## config.mk

```make
export PLATFORM = asap7
export DESIGN_NAME = clint_responder
export DESIGN_NICKNAME = d
export VERILOG_FILES = /design/src/rtl/clint_responder.sv
export SDC_FILE = /design/constraint.sdc
export NUM_CORES = 1
export LEC_CHECK = 0
export BUFFER_PORTS_ARGS = -buffer_cell BUFx2_ASAP7_75t_R
export CORE_MARGIN = 0.5
export CORE_UTILIZATION = 50
export CORNER = TC
export DETAILED_ROUTE_END_ITERATION = 16
export PLACE_DENSITY = 0.83
export SYNTH_ARGS = -nofsm -noshare
export SYNTH_HDL_FRONTEND = slang
export SYNTH_SLANG_ARGS = --single-unit
```

## constraint.sdc

```tcl
# times in ps, capacitances in fF
create_clock -name clock -period 2660 [get_ports clock]
set_input_delay 532 -clock clock [delete_from_list [all_inputs] [get_ports clock]]
set_output_delay 532 -clock clock [all_outputs]
set_load 10 [all_outputs]
```

## src/rtl/clint_responder.sv

```systemverilog
// CLINT bus target: msip, mtime and mtimecmp registers, with the msip/mtip interrupt lines.
// Every request gets a single-cycle response on the next clock and there is no backpressure.
module clint_responder #(
  parameter logic [31:0] clint_base_addr = 32'h0200_0000,
  parameter logic [31:0] clint_top_addr  = 32'h0200_C000,
  parameter int unsigned clk_divider_rtc = 30516
) (
  input  logic        clock,
  input  logic        reset,
  input  logic        clint_valid,
  input  logic        clint_instr,
  input  logic [31:0] clint_addr,
  input  logic [31:0] clint_wdata,
  input  logic [3:0]  clint_wstrb,
  output logic [31:0] clint_rdata,
  output logic        clint_ready,
  output logic        clint_msip,
  output logic        clint_mtip,
  output logic [63:0] clint_mtime
);

  localparam logic [31:0] OffMsip    = 32'h0000_0000;
  localparam logic [31:0] OffCmpLo   = 32'h0000_4000;
  localparam logic [31:0] OffCmpHi   = 32'h0000_4004;
  localparam logic [31:0] OffMtimeLo = 32'h0000_BFF8;
  localparam logic [31:0] OffMtimeHi = 32'h0000_BFFC;

  logic [31:0] div_q, div_d;
  logic [63:0] mtime_q, mtime_d;
  logic [63:0] mtimecmp_q, mtimecmp_d;
  logic        msip_q, msip_d;
  logic        mtip_q, mtip_d;
  logic        ready_q, ready_d;
  logic [31:0] rdata_q, rdata_d;

  logic        tick;
  logic        in_win, acc, wr;
  logic [31:0] off_w;
  logic [31:0] wmask;
  logic [63:0] mtime_tick;

  always_comb begin
    tick       = (div_q == clk_divider_rtc);
    div_d      = tick ? 32'd0 : div_q + 32'd1;
    mtime_tick = tick ? mtime_q + 64'd1 : mtime_q;

    // Word offset; addr[1:0] are ignored by masking before the subtract.
    off_w  = (clint_addr & ~32'h3) - clint_base_addr;
    in_win = (clint_addr >= clint_base_addr) && (clint_addr < clint_top_addr);
    acc    = clint_valid && !clint_instr && in_win;
    wr     = acc && (clint_wstrb != 4'b0000);
    wmask  = {{8{clint_wstrb[3]}}, {8{clint_wstrb[2]}},
              {8{clint_wstrb[1]}}, {8{clint_wstrb[0]}}};

    // Reads see the state registered before this edge, so mtime reads are pre-tick.
    rdata_d = 32'd0;
    if (acc) begin
      case (off_w)
        OffMsip:    rdata_d = {31'd0, msip_q};
        OffCmpLo:   rdata_d = mtimecmp_q[31:0];
        OffCmpHi:   rdata_d = mtimecmp_q[63:32];
        OffMtimeLo: rdata_d = mtime_q[31:0];
        OffMtimeHi: rdata_d = mtime_q[63:32];
        default:    rdata_d = 32'd0;
      endcase
    end
    ready_d = clint_valid;

    msip_d     = msip_q;
    mtimecmp_d = mtimecmp_q;
    mtime_d    = mtime_tick;
    if (wr) begin
      case (off_w)
        OffMsip:    if (clint_wstrb[0]) msip_d = clint_wdata[0];
        OffCmpLo:   mtimecmp_d[31:0]  = (mtimecmp_q[31:0] & ~wmask) | (clint_wdata & wmask);
        OffCmpHi:   mtimecmp_d[63:32] = (mtimecmp_q[63:32] & ~wmask) | (clint_wdata & wmask);
        // A written half merges against the pre-tick value; the other half keeps the tick.
        OffMtimeLo: mtime_d[31:0]  = (mtime_q[31:0] & ~wmask) | (clint_wdata & wmask);
        OffMtimeHi: mtime_d[63:32] = (mtime_q[63:32] & ~wmask) | (clint_wdata & wmask);
        default:    ;
      endcase
    end

    mtip_d = (mtime_q >= mtimecmp_q);
  end

  always_ff @(posedge clock or posedge reset) begin
    if (reset) begin
      div_q      <= 32'd0;
      mtime_q    <= 64'd0;
      mtimecmp_q <= 64'hFFFF_FFFF_FFFF_FFFF;
      msip_q     <= 1'b0;
      mtip_q     <= 1'b0;
      ready_q    <= 1'b0;
      rdata_q    <= 32'd0;
    end else begin
      div_q      <= div_d;
      mtime_q    <= mtime_d;
      mtimecmp_q <= mtimecmp_d;
      msip_q     <= msip_d;
      mtip_q     <= mtip_d;
      ready_q    <= ready_d;
      rdata_q    <= rdata_d;
    end
  end

  assign clint_rdata = rdata_q;
  assign clint_ready = ready_q;
  assign clint_msip  = msip_q;
  assign clint_mtip  = mtip_q;
  assign clint_mtime = mtime_q;

endmodule

```

==> results of run 1 <==
-- where the power goes --
group | switching (uW) | leakage [uW] | internal (uW)
Sequential | 0.00600 | 0.0322 | 56.5
Clock | 36.3 | 0.00737 | 32.6
Combinational | 6.14 | 0.145 | 1.80
-- layer usage --
layer | global-route usage | share of wire | vias to the layer above
M5 | 0.0387 | 0.038 | 3
M7 | 0 | 0 | -
M6 | 0 | 0.0013 | 0
M4 | 0.0432 | 0.17 | 220
M1 | - | - | 5387
M2 | 0.313 | 0.29 | 8409
M3 | 0.290 | 0.50 | 1685
-- flip-flops by register name (all words and copies together), names as in the netlist --
name         count
mtimecmp_q      64
clint_mtip       1
clint_msip       1
clint_ready      1
clint_rdata     32
clint_mtime     64
div_q           32
-- worst paths after layout --
kind,startpoint,end,cells after the start
worst max-delay path,clint_addr[31],mtimecmp_q[6],10
worst min-delay path,clint_mtime[4],clint_mtime[4],1
worst max register to register,div_q[3],div_q[31],8
worst min register to register,clint_mtime[4],clint_mtime[4],1
max in group asynchronous,reset,mtimecmp_q[47],3
min in group asynchronous,reset,clint_rdata[1],2
-- area by class of cell --
| class | count | area share |
|---|---|---|
| tie | 195 | 0.0401 |
| multi-input combinational | 951 | 0.473 |
| timing repair buffer | 174 | 0.0604 |
| tap | 142 | 0.0195 |
| clock buffer | 19 | 0.0178 |
| clock inverter | 13 | 0.0115 |
| sequential | 195 | 0.348 |
| inverter | 145 | 0.0301 |
-- metrics by stage --
| step | hold slack (ps) | std cells | cell area, um^2 | total power [uW] |
|---|---|---|---|---|
| 5_1_grt | 75.5 | 1834 | 212 | 137 |
| 6_report | 73.1 | 1834 | 212 | 134 |
| 2_1_floorplan | 67.5 | 1562 | 195 | 62.6 |
| 3_5_place_dp | 73.6 | 1802 | 206 | 66.2 |
| 4_1_cts | 72.7 | 1834 | 212 | 134 |
| 3_3_place_gp | 72.7 | 1802 | 206 | 66.1 |
-- cells in the mapped netlist, types with 11 or more instances --
cell type	instances
AND2x2	32
AND3x1	31
AND4x1	25
AND5x1	14
AO21x1	122
AO221x1	11
AO22x1	14
AO32x1	41
BUFx2	76
DFFASRHQNx1	195
INVx1	145
MAJx2	11
NAND2x1	88
NOR2x1	77
NOR3x1	11
OA211x2	20
OA21x2	123
OA222x2	35
OAI21x1	17
OR2x2	52
OR3x1	78
OR4x1	47
OR5x1	27
XNOR2x2	29
XOR2x2	21
-- logic make-up (layout without fill, tap and decap cells) --
family          Yosys count  after routing
simple gates            486            486
compound gates          404            404
buf+inv                 221            351
flops                   195            195
xor+xnor                 50             50
fa+ha+maj                11             11
other cells               1            195
==> impl_results.md, run 1 <==
- Outcome: complete, no violations
- Most frequent cells in the layout: 195 x DFFASRHQNx1, 195 x TIEHIx1, 168 x BUFx2, 144 x INVx1, 123 x OA21x2
- Hpwl dp: 3.57 mm
- Site Rows: 71
- Die width: 20.3 um
- Slew HR: 0.0961
- Postcts setup bufs: 0
- H-Tree Depth: 4
- Routed wire length on M4: 804 um
- Fin nets: 1751
- # IOs: 171
- PwrDens: 628 mW/mm^2
- Share of cells above drive strength 1: 0.317
- Synth Cell Area: 186 um^2
- Via count: 15700
- Crit-path max cell delay: 86 ps
- Largest family of logic cells by synthesized area: simple AND/OR/NAND/NOR gates
- Adder-cell share of the synthesized area: 0.00775
- Number of DRC markers in iteration 0: 491
- Maximum VDD drop: 0.360 mV
- Kind of critical path: input pin to flop
- P&R area growth vs syn: 14.0%
- Final Core Density: 0.577
- CP startpoint kind: input pin
- Routed vias/inst: 8.56
- Gpl congestion: 0.646
- Clock transition at path regs: 19 ps
- Synth Warn #: 1
- Height of the die: 20.3 um
- Clk Latency, worst-skew pair: 92 ps
- Vias in the first global route: 13800
- Crit-path cells: BUFx2 -> OR4x1 -> OR4x1 -> OR5x1 -> OR2x2 -> OR3x1 -> BUFx3 -> OR3x1 -> NAND2x1 -> OA21x2
- R2R setup slack: 2117 ps
- Post-synthesis compound-gate area fraction: 0.242
- Fin Setup TNS: 0 ps
- Cell variety after synth: 36
- Pin count of the biggest net entering global routing: 87
- Register area share after synthesis: 0.397
- Min cycle time layout: 971 ps
- Worst setup margin: 1689 ps
- Worst slack at placement: 1606 ps
- MaxCap Viol Count: 0
- Most used DFF post-synth: DFFASRHQNx1
- Post-Route WL: 4.80 mm
- WL/cell: 2.62 um
- Share of synthesized flip-flops with an asynchronous set or reset: 1.00
- Worst min path class: flop to flop
- Cts bufs inserted: 17
- Fillers: 1860
- Largest fanout on the critical path: 19
- Grt ovf: 0
- Leakage power: 0.184 uW
- Clock sinks: 195
- Post-CTS Resized: 0
- Max frequency: 1030 MHz
- DRT M2 WL: 1.39 mm
- Multi-input logic area: 100 um^2
- CP max-delay cell: OR3x1
- Gate Count Post-Synth: 1368
- PortBufs: 168
- Register area: 73.9 um^2
- CP Data Arrival Time: 1038 ps
- Final hold viol count: 0
- Gr usage total: 0.140
- CP delay by family, top: simple AND/OR/NAND/NOR gates
- ANT cells: 0
- Area of the core: 369 um^2
- DRT Pass-1 Iters: 4
- Worst clock skew: 8.23 ps
- Final period utilization: 0.365
- Hold_buf cts: 0
- Pins Over Slew Limit: 0
- Worst Tran Pin Value: 289 ps
- Syn_area_per_cell: 0.136 um^2
- Top-area cell type share of the netlist area: 0.397
- CP Capture Type: flop
- Simple-gate share of the synthesized area: 0.246
- Endpoints failing setup: 0
- Area leader, netlist: DFFASRHQNx1
- Maximum clock insertion buffer count: 2
- M3 WL post-DR: 2.42 mm
- Bufs and invs on worst path: 2
- Die ar.: 412 um^2
- Post-route antenna net violation count: 0
- First-pass GRT wire length: 7.30 mm
- #FFs+latches synth: 195
- Dominant cells by area after synthesis: DFFASRHQNx1 40%, OA21x2 6.7%, AO21x1 5.7%
- RSZ-0062 raised after global routing: no
- CP Data Required Time: 2726 ps
- Initial Util: 0.506
- Xor and xnor area share after synthesis: 0.0430
- CTS Root Cell: BUFx4
- CTS tree: done
- Drt drc: 0
Power figures use the tool's default switching activity.
==> run 2: changes to the inputs <==
==> constraint.sdc (replaced) <==
# times in ps, capacitances in fF
create_clock -name clock -period 937 [get_ports clock]
set_input_delay 187.4 -clock clock [delete_from_list [all_inputs] [get_ports clock]]
set_output_delay 187.4 -clock clock [all_outputs]
set_load 10 [all_outputs]
==> impl_results.md, run 2 (synthesized netlist as in run 1, its figures left out) <==
- Worst R2R End: div_q[31]
- Outcome: complete, no violations
- CP Data Arrival Time: 659 ps (-378 ps)
- # IOs: 171 (unchanged)
- Postcts setup bufs: 0 (unchanged)
- Post-CTS Resized: 0 (unchanged)
- Initial Util: 0.506 (unchanged)
- Final period utilization: 0.633
- RSZ-0062 raised after global routing: no
- Cts bufs inserted: 17 (unchanged)
- Gr usage total: 0.140 (about the same)
- Clock transition at path regs: 20 ps (about the same)
- Post-route antenna net violation count: 0 (unchanged)
- Max frequency: 1680 MHz
- Die ar.: 412 um^2 (unchanged)
- Crit. Startpoint: clint_addr[31]
- Gpl congestion: 0.648 (+0.33%)
- Share of cells above drive strength 1: 0.317 (-0.000808)
- Clock sinks: 195 (unchanged)
- WL/cell: 2.63 um (+0.63%)
- Maximum clock insertion buffer count: 2 (unchanged)
- Kind of critical path: input pin to flop
- Pins Over Slew Limit: 0 (unchanged)
- Grt M4 use: 0.0337 (-0.00950)
- CTS tree: done
- Worst setup margin: 343 ps (-1345 ps)
- CP max-delay cell: OR3x1
- H-Tree Depth: 4 (unchanged)
- Endpoints failing setup: 0 (unchanged)
- PortBufs: 168 (unchanged)
- Post-Place Cells: 1801 (-0.055%)
- Most frequent cells in the layout: 195 x DFFASRHQNx1, 195 x TIEHIx1, 170 x BUFx2, 144 x INVx1, 123 x OA21x2
- Vias in the first global route: 13600 (-1.3%)
- Post-Route WL: 4.82 mm (+0.52%)
- ANT cells: 0 (unchanged)
- Worst slack at placement: 264 ps (-1342 ps)
- Worst clock skew: 7.67 ps (-0.567 ps)
- CP Data Required Time: 1003 ps (-1723 ps)
- First-pass GRT wire length: 7.26 mm (-0.58%)
- MaxCap Viol Count: 0 (unchanged)
- Crit-path cells: BUFx2 -> OR4x1 -> OR4x1 -> OR5x1 -> OR2x2 -> OR3x1 -> OR3x1 -> NAND2x1 -> OA21x2
- Worst min path class: flop to flop
- Area of the core: 369 um^2 (unchanged)
- Worst Tran Pin Value: 270 ps (-19.7 ps)
- Layout Cells excl Fill: 1832 (-0.11%)
- Fin Setup TNS: 0 ps (unchanged)
- CTS Root Cell: BUFx4
- Fillers: 1863 (+0.16%)
- DRT Pass-1 Iters: 4 (unchanged)
- Top Usage Layer GRT: M2
- Crit path to: mtimecmp_q[7]
- Final Core Density: 0.574 (-0.00305)
- M2 usage: 0.324 (+0.0104)
- Hold_buf cts: 0 (unchanged)
- Via count: 15700 (-0.051%)
- Routed vias/inst: 8.57 (about the same)
- Height of the die: 20.3 um (unchanged)
- Number of DRC markers in iteration 0: 406 (-17%)
- Launching point of the worst reg2reg path: div_q[1]
- P&R area growth vs syn: 13.4%
- Clk Latency, worst-skew pair: 91 ps (about the same)
- Maximum VDD drop: 1.05 mV (+190%)
- Slew HR: 0.158 (+0.0615)
- Largest fanout on the critical path: 22 (+3)
- Hold path start: mtimecmp_q[6]
- Crit-path max cell delay: 100 ps (+14 ps)
- Min cycle time layout: 594 ps
- Site Rows: 71 (unchanged)
- FF-to-FF path depth: 8 (unchanged)
- PwrDens: 1740 mW/mm^2 (+180%)
- CP Capture Type: flop
- Grt ovf: 0 (unchanged)
- Leakage power: 0.184 uW (about the same)
- R2R setup slack: 396 ps (-1721 ps)
- Die width: 20.3 um (unchanged)
- Fin nets: 1751 (unchanged)
- Hpwl dp: 3.56 mm (-0.25%)
- CP startpoint kind: input pin
- GR Util M3: 0.293 (+0.00307)
- Drt drc: 0 (unchanged)
- Final hold viol count: 0 (unchanged)
- Pin count of the biggest net entering global routing: 106 (+22%)
## run 2: critical path: cells and delay by family
kind	cells	cell delay, ps
and+or+nand+nor	7	418
AOI/OAI and AO/OA	1	26
buffers and inverters	1	15
## run 2: per-layer routing
layer / vias to the layer above / part of all wire / wire (um)
M1: 5385 / - / -
M5: 7 / 0.029 / 141
M6: 0 / 0.00062 / 3
M7: - / 0 / 0
M3: 1694 / 0.51 / 2460
M2: 8405 / 0.29 / 1420
M4: 205 / 0.17 / 802
## run 2: where the power goes
group	internal, uW	switching [uW]
logic	5.57	17.5
clock network	91.9	91.4
registers	161	0.0176
total	258	109
## run 2: layout make-up
class	count	area [um^2]	share of cell area
multi-input combinational	951	100	0.475
clock inverter	8	0.642	0.00304
tie	195	8.53	0.0404
sequential	195	73.9	0.350
clock buffer	22	4.07	0.0192
inverter	145	6.42	0.0304
tap	142	4.14	0.0196
timing repair buffer	174	13.2	0.0624
## run 2: metrics by stage
| stage | total power (uW) | hold WS, ps | area (um^2) |
|---|---|---|---|
| floorplan | 177 | 67.5 | 195 |
| global placement | 187 | 72.4 | 206 |
| detailed placement | 188 | 74.0 | 206 |
| CTS | 366 | 73.9 | 211 |
| global route | 376 | 75.1 | 211 |
| finish | 367 | 74.3 | 211 |
## run 2: worst min path at each step
stage / to / slack [ps] / cells after the start
after CTS: mtimecmp_q[6] / 74 / 2
after floorplan: clint_mtime[4] / 68 / 1
after detailed placement: mtimecmp_q[6] / 74 / 2
final: mtimecmp_q[6] / 74 / 2
after global routing: mtimecmp_q[6] / 75 / 2
after global placement: clint_mtime[4] / 72 / 1
==> run 3: changes to the inputs <==
--- a/config.mk
+++ b/config.mk
@@ -5,12 +5,13 @@
 export SDC_FILE = /design/constraint.sdc
 export NUM_CORES = 1
 export LEC_CHECK = 0
+export ABC_AREA = 1
 export BUFFER_PORTS_ARGS = -buffer_cell BUFx2_ASAP7_75t_R
 export CORE_MARGIN = 0.5
 export CORE_UTILIZATION = 50
 export CORNER = TC
 export DETAILED_ROUTE_END_ITERATION = 16
-export PLACE_DENSITY = 0.83
+export PLACE_DENSITY = 0.82
 export SYNTH_ARGS = -nofsm -noshare
 export SYNTH_HDL_FRONTEND = slang
 export SYNTH_SLANG_ARGS = --single-unit
==> constraint.sdc (replaced) <==
# times in ps, capacitances in fF
create_clock -name clock -period 550 [get_ports clock]
set_input_delay 110 -clock clock [delete_from_list [all_inputs] [get_ports clock]]
set_output_delay 110 -clock clock [all_outputs]
set_load 10 [all_outputs]
==> impl_results.md, run 3 <==
- Area of the core: 447 um^2 (+21%)
- CTS Root Cell: BUFx4
- Min cycle time layout: 447 ps
- Hpwl dp: 4.62 mm (+30%)
- Commonest non-fill, non-tap cell in the layout: INVx1
- PwrDens: 2550 mW/mm^2 (+47%)
- # IOs: 171 (unchanged)
- RSZ-0062 raised after global routing: no
- FF-to-FF path depth: 11 (+3)
- Fin Setup TNS: 0 ps (unchanged)
- Crit-path most repeated cell: NOR2x1
- Final period utilization: 0.812
- Most used DFF post-synth: DFFASRHQNx1
- Commonest cells post-synth: 280 x INVx1, 208 x NAND2x1, 195 x DFFASRHQNx1, 173 x OAI21x1, 164 x NOR2x1
- Number of DRC markers in iteration 0: 338 (-17%)
- DRT Pass-1 Iters: 6 (+2)
- Grt ovf: 0 (unchanged)
- Syn_area_per_cell: 0.125 um^2 (-7.9%)
- CP startpoint kind: flop
- Hold path start: clint_valid
- ANT cells: 0 (unchanged)
- Worst min path class: input pin to flop
- Most instantiated library cell after synthesis: INVx1
- CP max-delay cell: DFFASRHQNx1
- Worst Tran Pin Value: 188 ps (-81.6 ps)
- Slew HR: 0.413 (+0.255)
- Vias in the first global route: 16200 (+19%)
- Worst clock skew: 6.17 ps (-1.49 ps)
- Clock sinks: 195 (unchanged)
- Postcts setup bufs: 0 (unchanged)
- Maximum clock insertion buffer count: 2 (unchanged)
- Fillers: 2271 (+22%)
- Via count: 17900 (+14%)
- Gr usage total: 0.142 (+0.00154)
- #FFs+latches synth: 195 (unchanged)
- Die width: 22.3 um (+9.9%)
- Post-route antenna net violation count: 0 (unchanged)
- Synth Warn #: 1 (unchanged)
- Largest fanout on the critical path: 12 (-45%)
- CP Capture Type: flop
- Area leader, netlist: DFFASRHQNx1
- Share of cells above drive strength 1: 0.205 (-0.112)
- Fin nets: 2189 (+25%)
- WL/cell: 2.55 um (-3.1%)
- CTS tree: done
- H-Tree Depth: 4 (unchanged)
- Hold_buf cts: 0 (unchanged)
- Crit-path max cell delay: 80 ps (-20 ps)
- Clk Latency, worst-skew pair: 94 ps (+3 ps)
- Cts bufs inserted: 17 (unchanged)
- Routed vias/inst: 7.85 (-8.4%)
- Endpoints failing setup: 0 (unchanged)
- Post-CTS Resized: 0 (unchanged)
- Drt drc: 0 (unchanged)
- Share of synthesized flip-flops with an asynchronous set or reset: 1.00 (unchanged)
- Die ar.: 498 um^2 (+21%)
- PortBufs: 168 (unchanged)
- Worst setup margin: 103 ps (-240 ps)
- Synth Cell Area: 227 um^2 (+22%)
- Most frequent cells in the layout: 278 x INVx1, 208 x NAND2x1, 195 x DFFASRHQNx1, 195 x TIEHIx1, 173 x OAI21x1
- Cell variety after synth: 41 (+14%)
- Clock transition at path regs: 19 ps (about the same)
- Gpl congestion: 0.606 (-6.4%)
- P&R area growth vs syn: 11.1%
- Dominant cells by area after synthesis: DFFASRHQNx1 33%, OAI21x1 8.9%, NAND2x1 8.0%
- Launching point of the worst reg2reg path: div_q[12]
- CP Data Required Time: 623 ps (-380 ps)
- Post-Route WL: 5.83 mm (+21%)
- Worst slack at placement: 23.6 ps (-240 ps)
- Hold endpoint: clint_ready
- Gate Count Post-Synth: 1812 (+32%)
- Crit-path cells: NOR2x1 -> NAND2x1 -> NOR2x1 -> NAND3x1 -> NOR2x1 -> NAND2x1 -> NOR3x1 -> INVx1 -> NOR2x1 -> XOR2x2 -> OAI21x1
- Top-area cell type share of the netlist area: 0.325 (-0.0714)
- Height of the die: 22.3 um (+9.9%)
- Hold path depth: 1 (-1)
- Max frequency: 2240 MHz
- Final hold viol count: 0 (unchanged)
- Maximum VDD drop: 1.72 mV (+64%)
- R2R setup slack: 103 ps (-293 ps)
- First-pass GRT wire length: 8.80 mm (+21%)
- Register area share after synthesis: 0.325 (-0.0714)
- MaxCap Viol Count: 0 (unchanged)
- Kind of critical path: flop to flop
- Outcome: complete, no violations
- Site Rows: 78 (+9.9%)
- CP Data Arrival Time: 519 ps (-140 ps)
- Worst R2R End: clint_mtime[46]
- Pins Over Slew Limit: 0 (unchanged)
- Initial Util: 0.508 (+0.00271)
- Pin count of the biggest net entering global routing: 56 (-47%)
- Leakage power: 0.211 uW (+15%)
## run 3: how the worst max path moves through the flow
stage	startpoint	end	depth (start not counted)	slack [ps]
global route	div_q[12]	clint_mtime[43]	10	91
CTS	div_q[0]	clint_mtime[46]	11	111
floorplan	reset	mtimecmp_q[0]	1	14
detailed placement	clint_wstrb[0]	mtimecmp_q[17]	9	24
global placement	clint_wstrb[0]	mtimecmp_q[16]	9	25
finish	div_q[12]	clint_mtime[46]	11	103
## run 3: metal layers
layer | track usage | vias to the layer above | wire, um
M1 | - | 6331 | -
M2 | 0.319 | 9802 | 1810
M3 | 0.300 | 1612 | 3000
M4 | 0.0335 | 189 | 825
M5 | 0.0377 | 4 | 189
M6 | 0 | 0 | 2
M7 | 0 | - | 0
## run 3: worst max-delay path: cells and delay by family, from the launching register on
family | cells | cell delay [ps]
simple gates | 8 | 272
flops | 1 | 80
buf+inv | 1 | 28
xor+xnor | 1 | 29
compound gates | 1 | 12
## run 3: kinds of logic (layout without fill, tap and decap cells)
group,Yosys count,in the layout,synth area share
other,1,195,0.000193
DFF,195,195,0.325
AOI/OAI and AO/OA,432,432,0.225
xor gates and xnor gates,62,62,0.0438
and+or+nand+nor,716,716,0.305
buffers and inverters,390,514,0.0911
adders and majority gates,16,16,0.00924
## run 3: layout make-up
type	instances	area [um^2]	area share
flip-flops and latches	195	73.9	0.293
clock inverters	9	1.02	0.00404
tie cells	195	8.53	0.0338
repair buffers	195	14.7	0.0584
clock buffers	23	4.30	0.0170
well taps	156	4.55	0.0180
multi-input cells	1226	133	0.525
inverters	287	12.8	0.0506
## run 3: per-stage QoR
| step | hold WS (ps) | utilization | cell area, um^2 | cells | total power [uW] |
|---|---|---|---|---|---|
| 3_3_place_gp | 56.4 | 0.553 | 247 | 2254 | 318 |
| 6_report | 18.3 | 0.565 | 252 | 2286 | 643 |
| 3_5_place_dp | 56.8 | 0.553 | 247 | 2254 | 318 |
| 4_1_cts | 13.3 | 0.565 | 252 | 2286 | 644 |
| 5_1_grt | 8.29 | 0.565 | 252 | 2286 | 660 |
| 2_1_floorplan | 54.8 | - | 236 | 2006 | 301 |
## run 3: power breakdown
part | switching, uW | internal (uW) | total, uW | leakage (uW)
sequential | 0.0311 | 256 | 256 | 0.0304
combinational | 41.9 | 13.6 | 55.6 | 0.174
clock | 163 | 168 | 331 | 0.00729
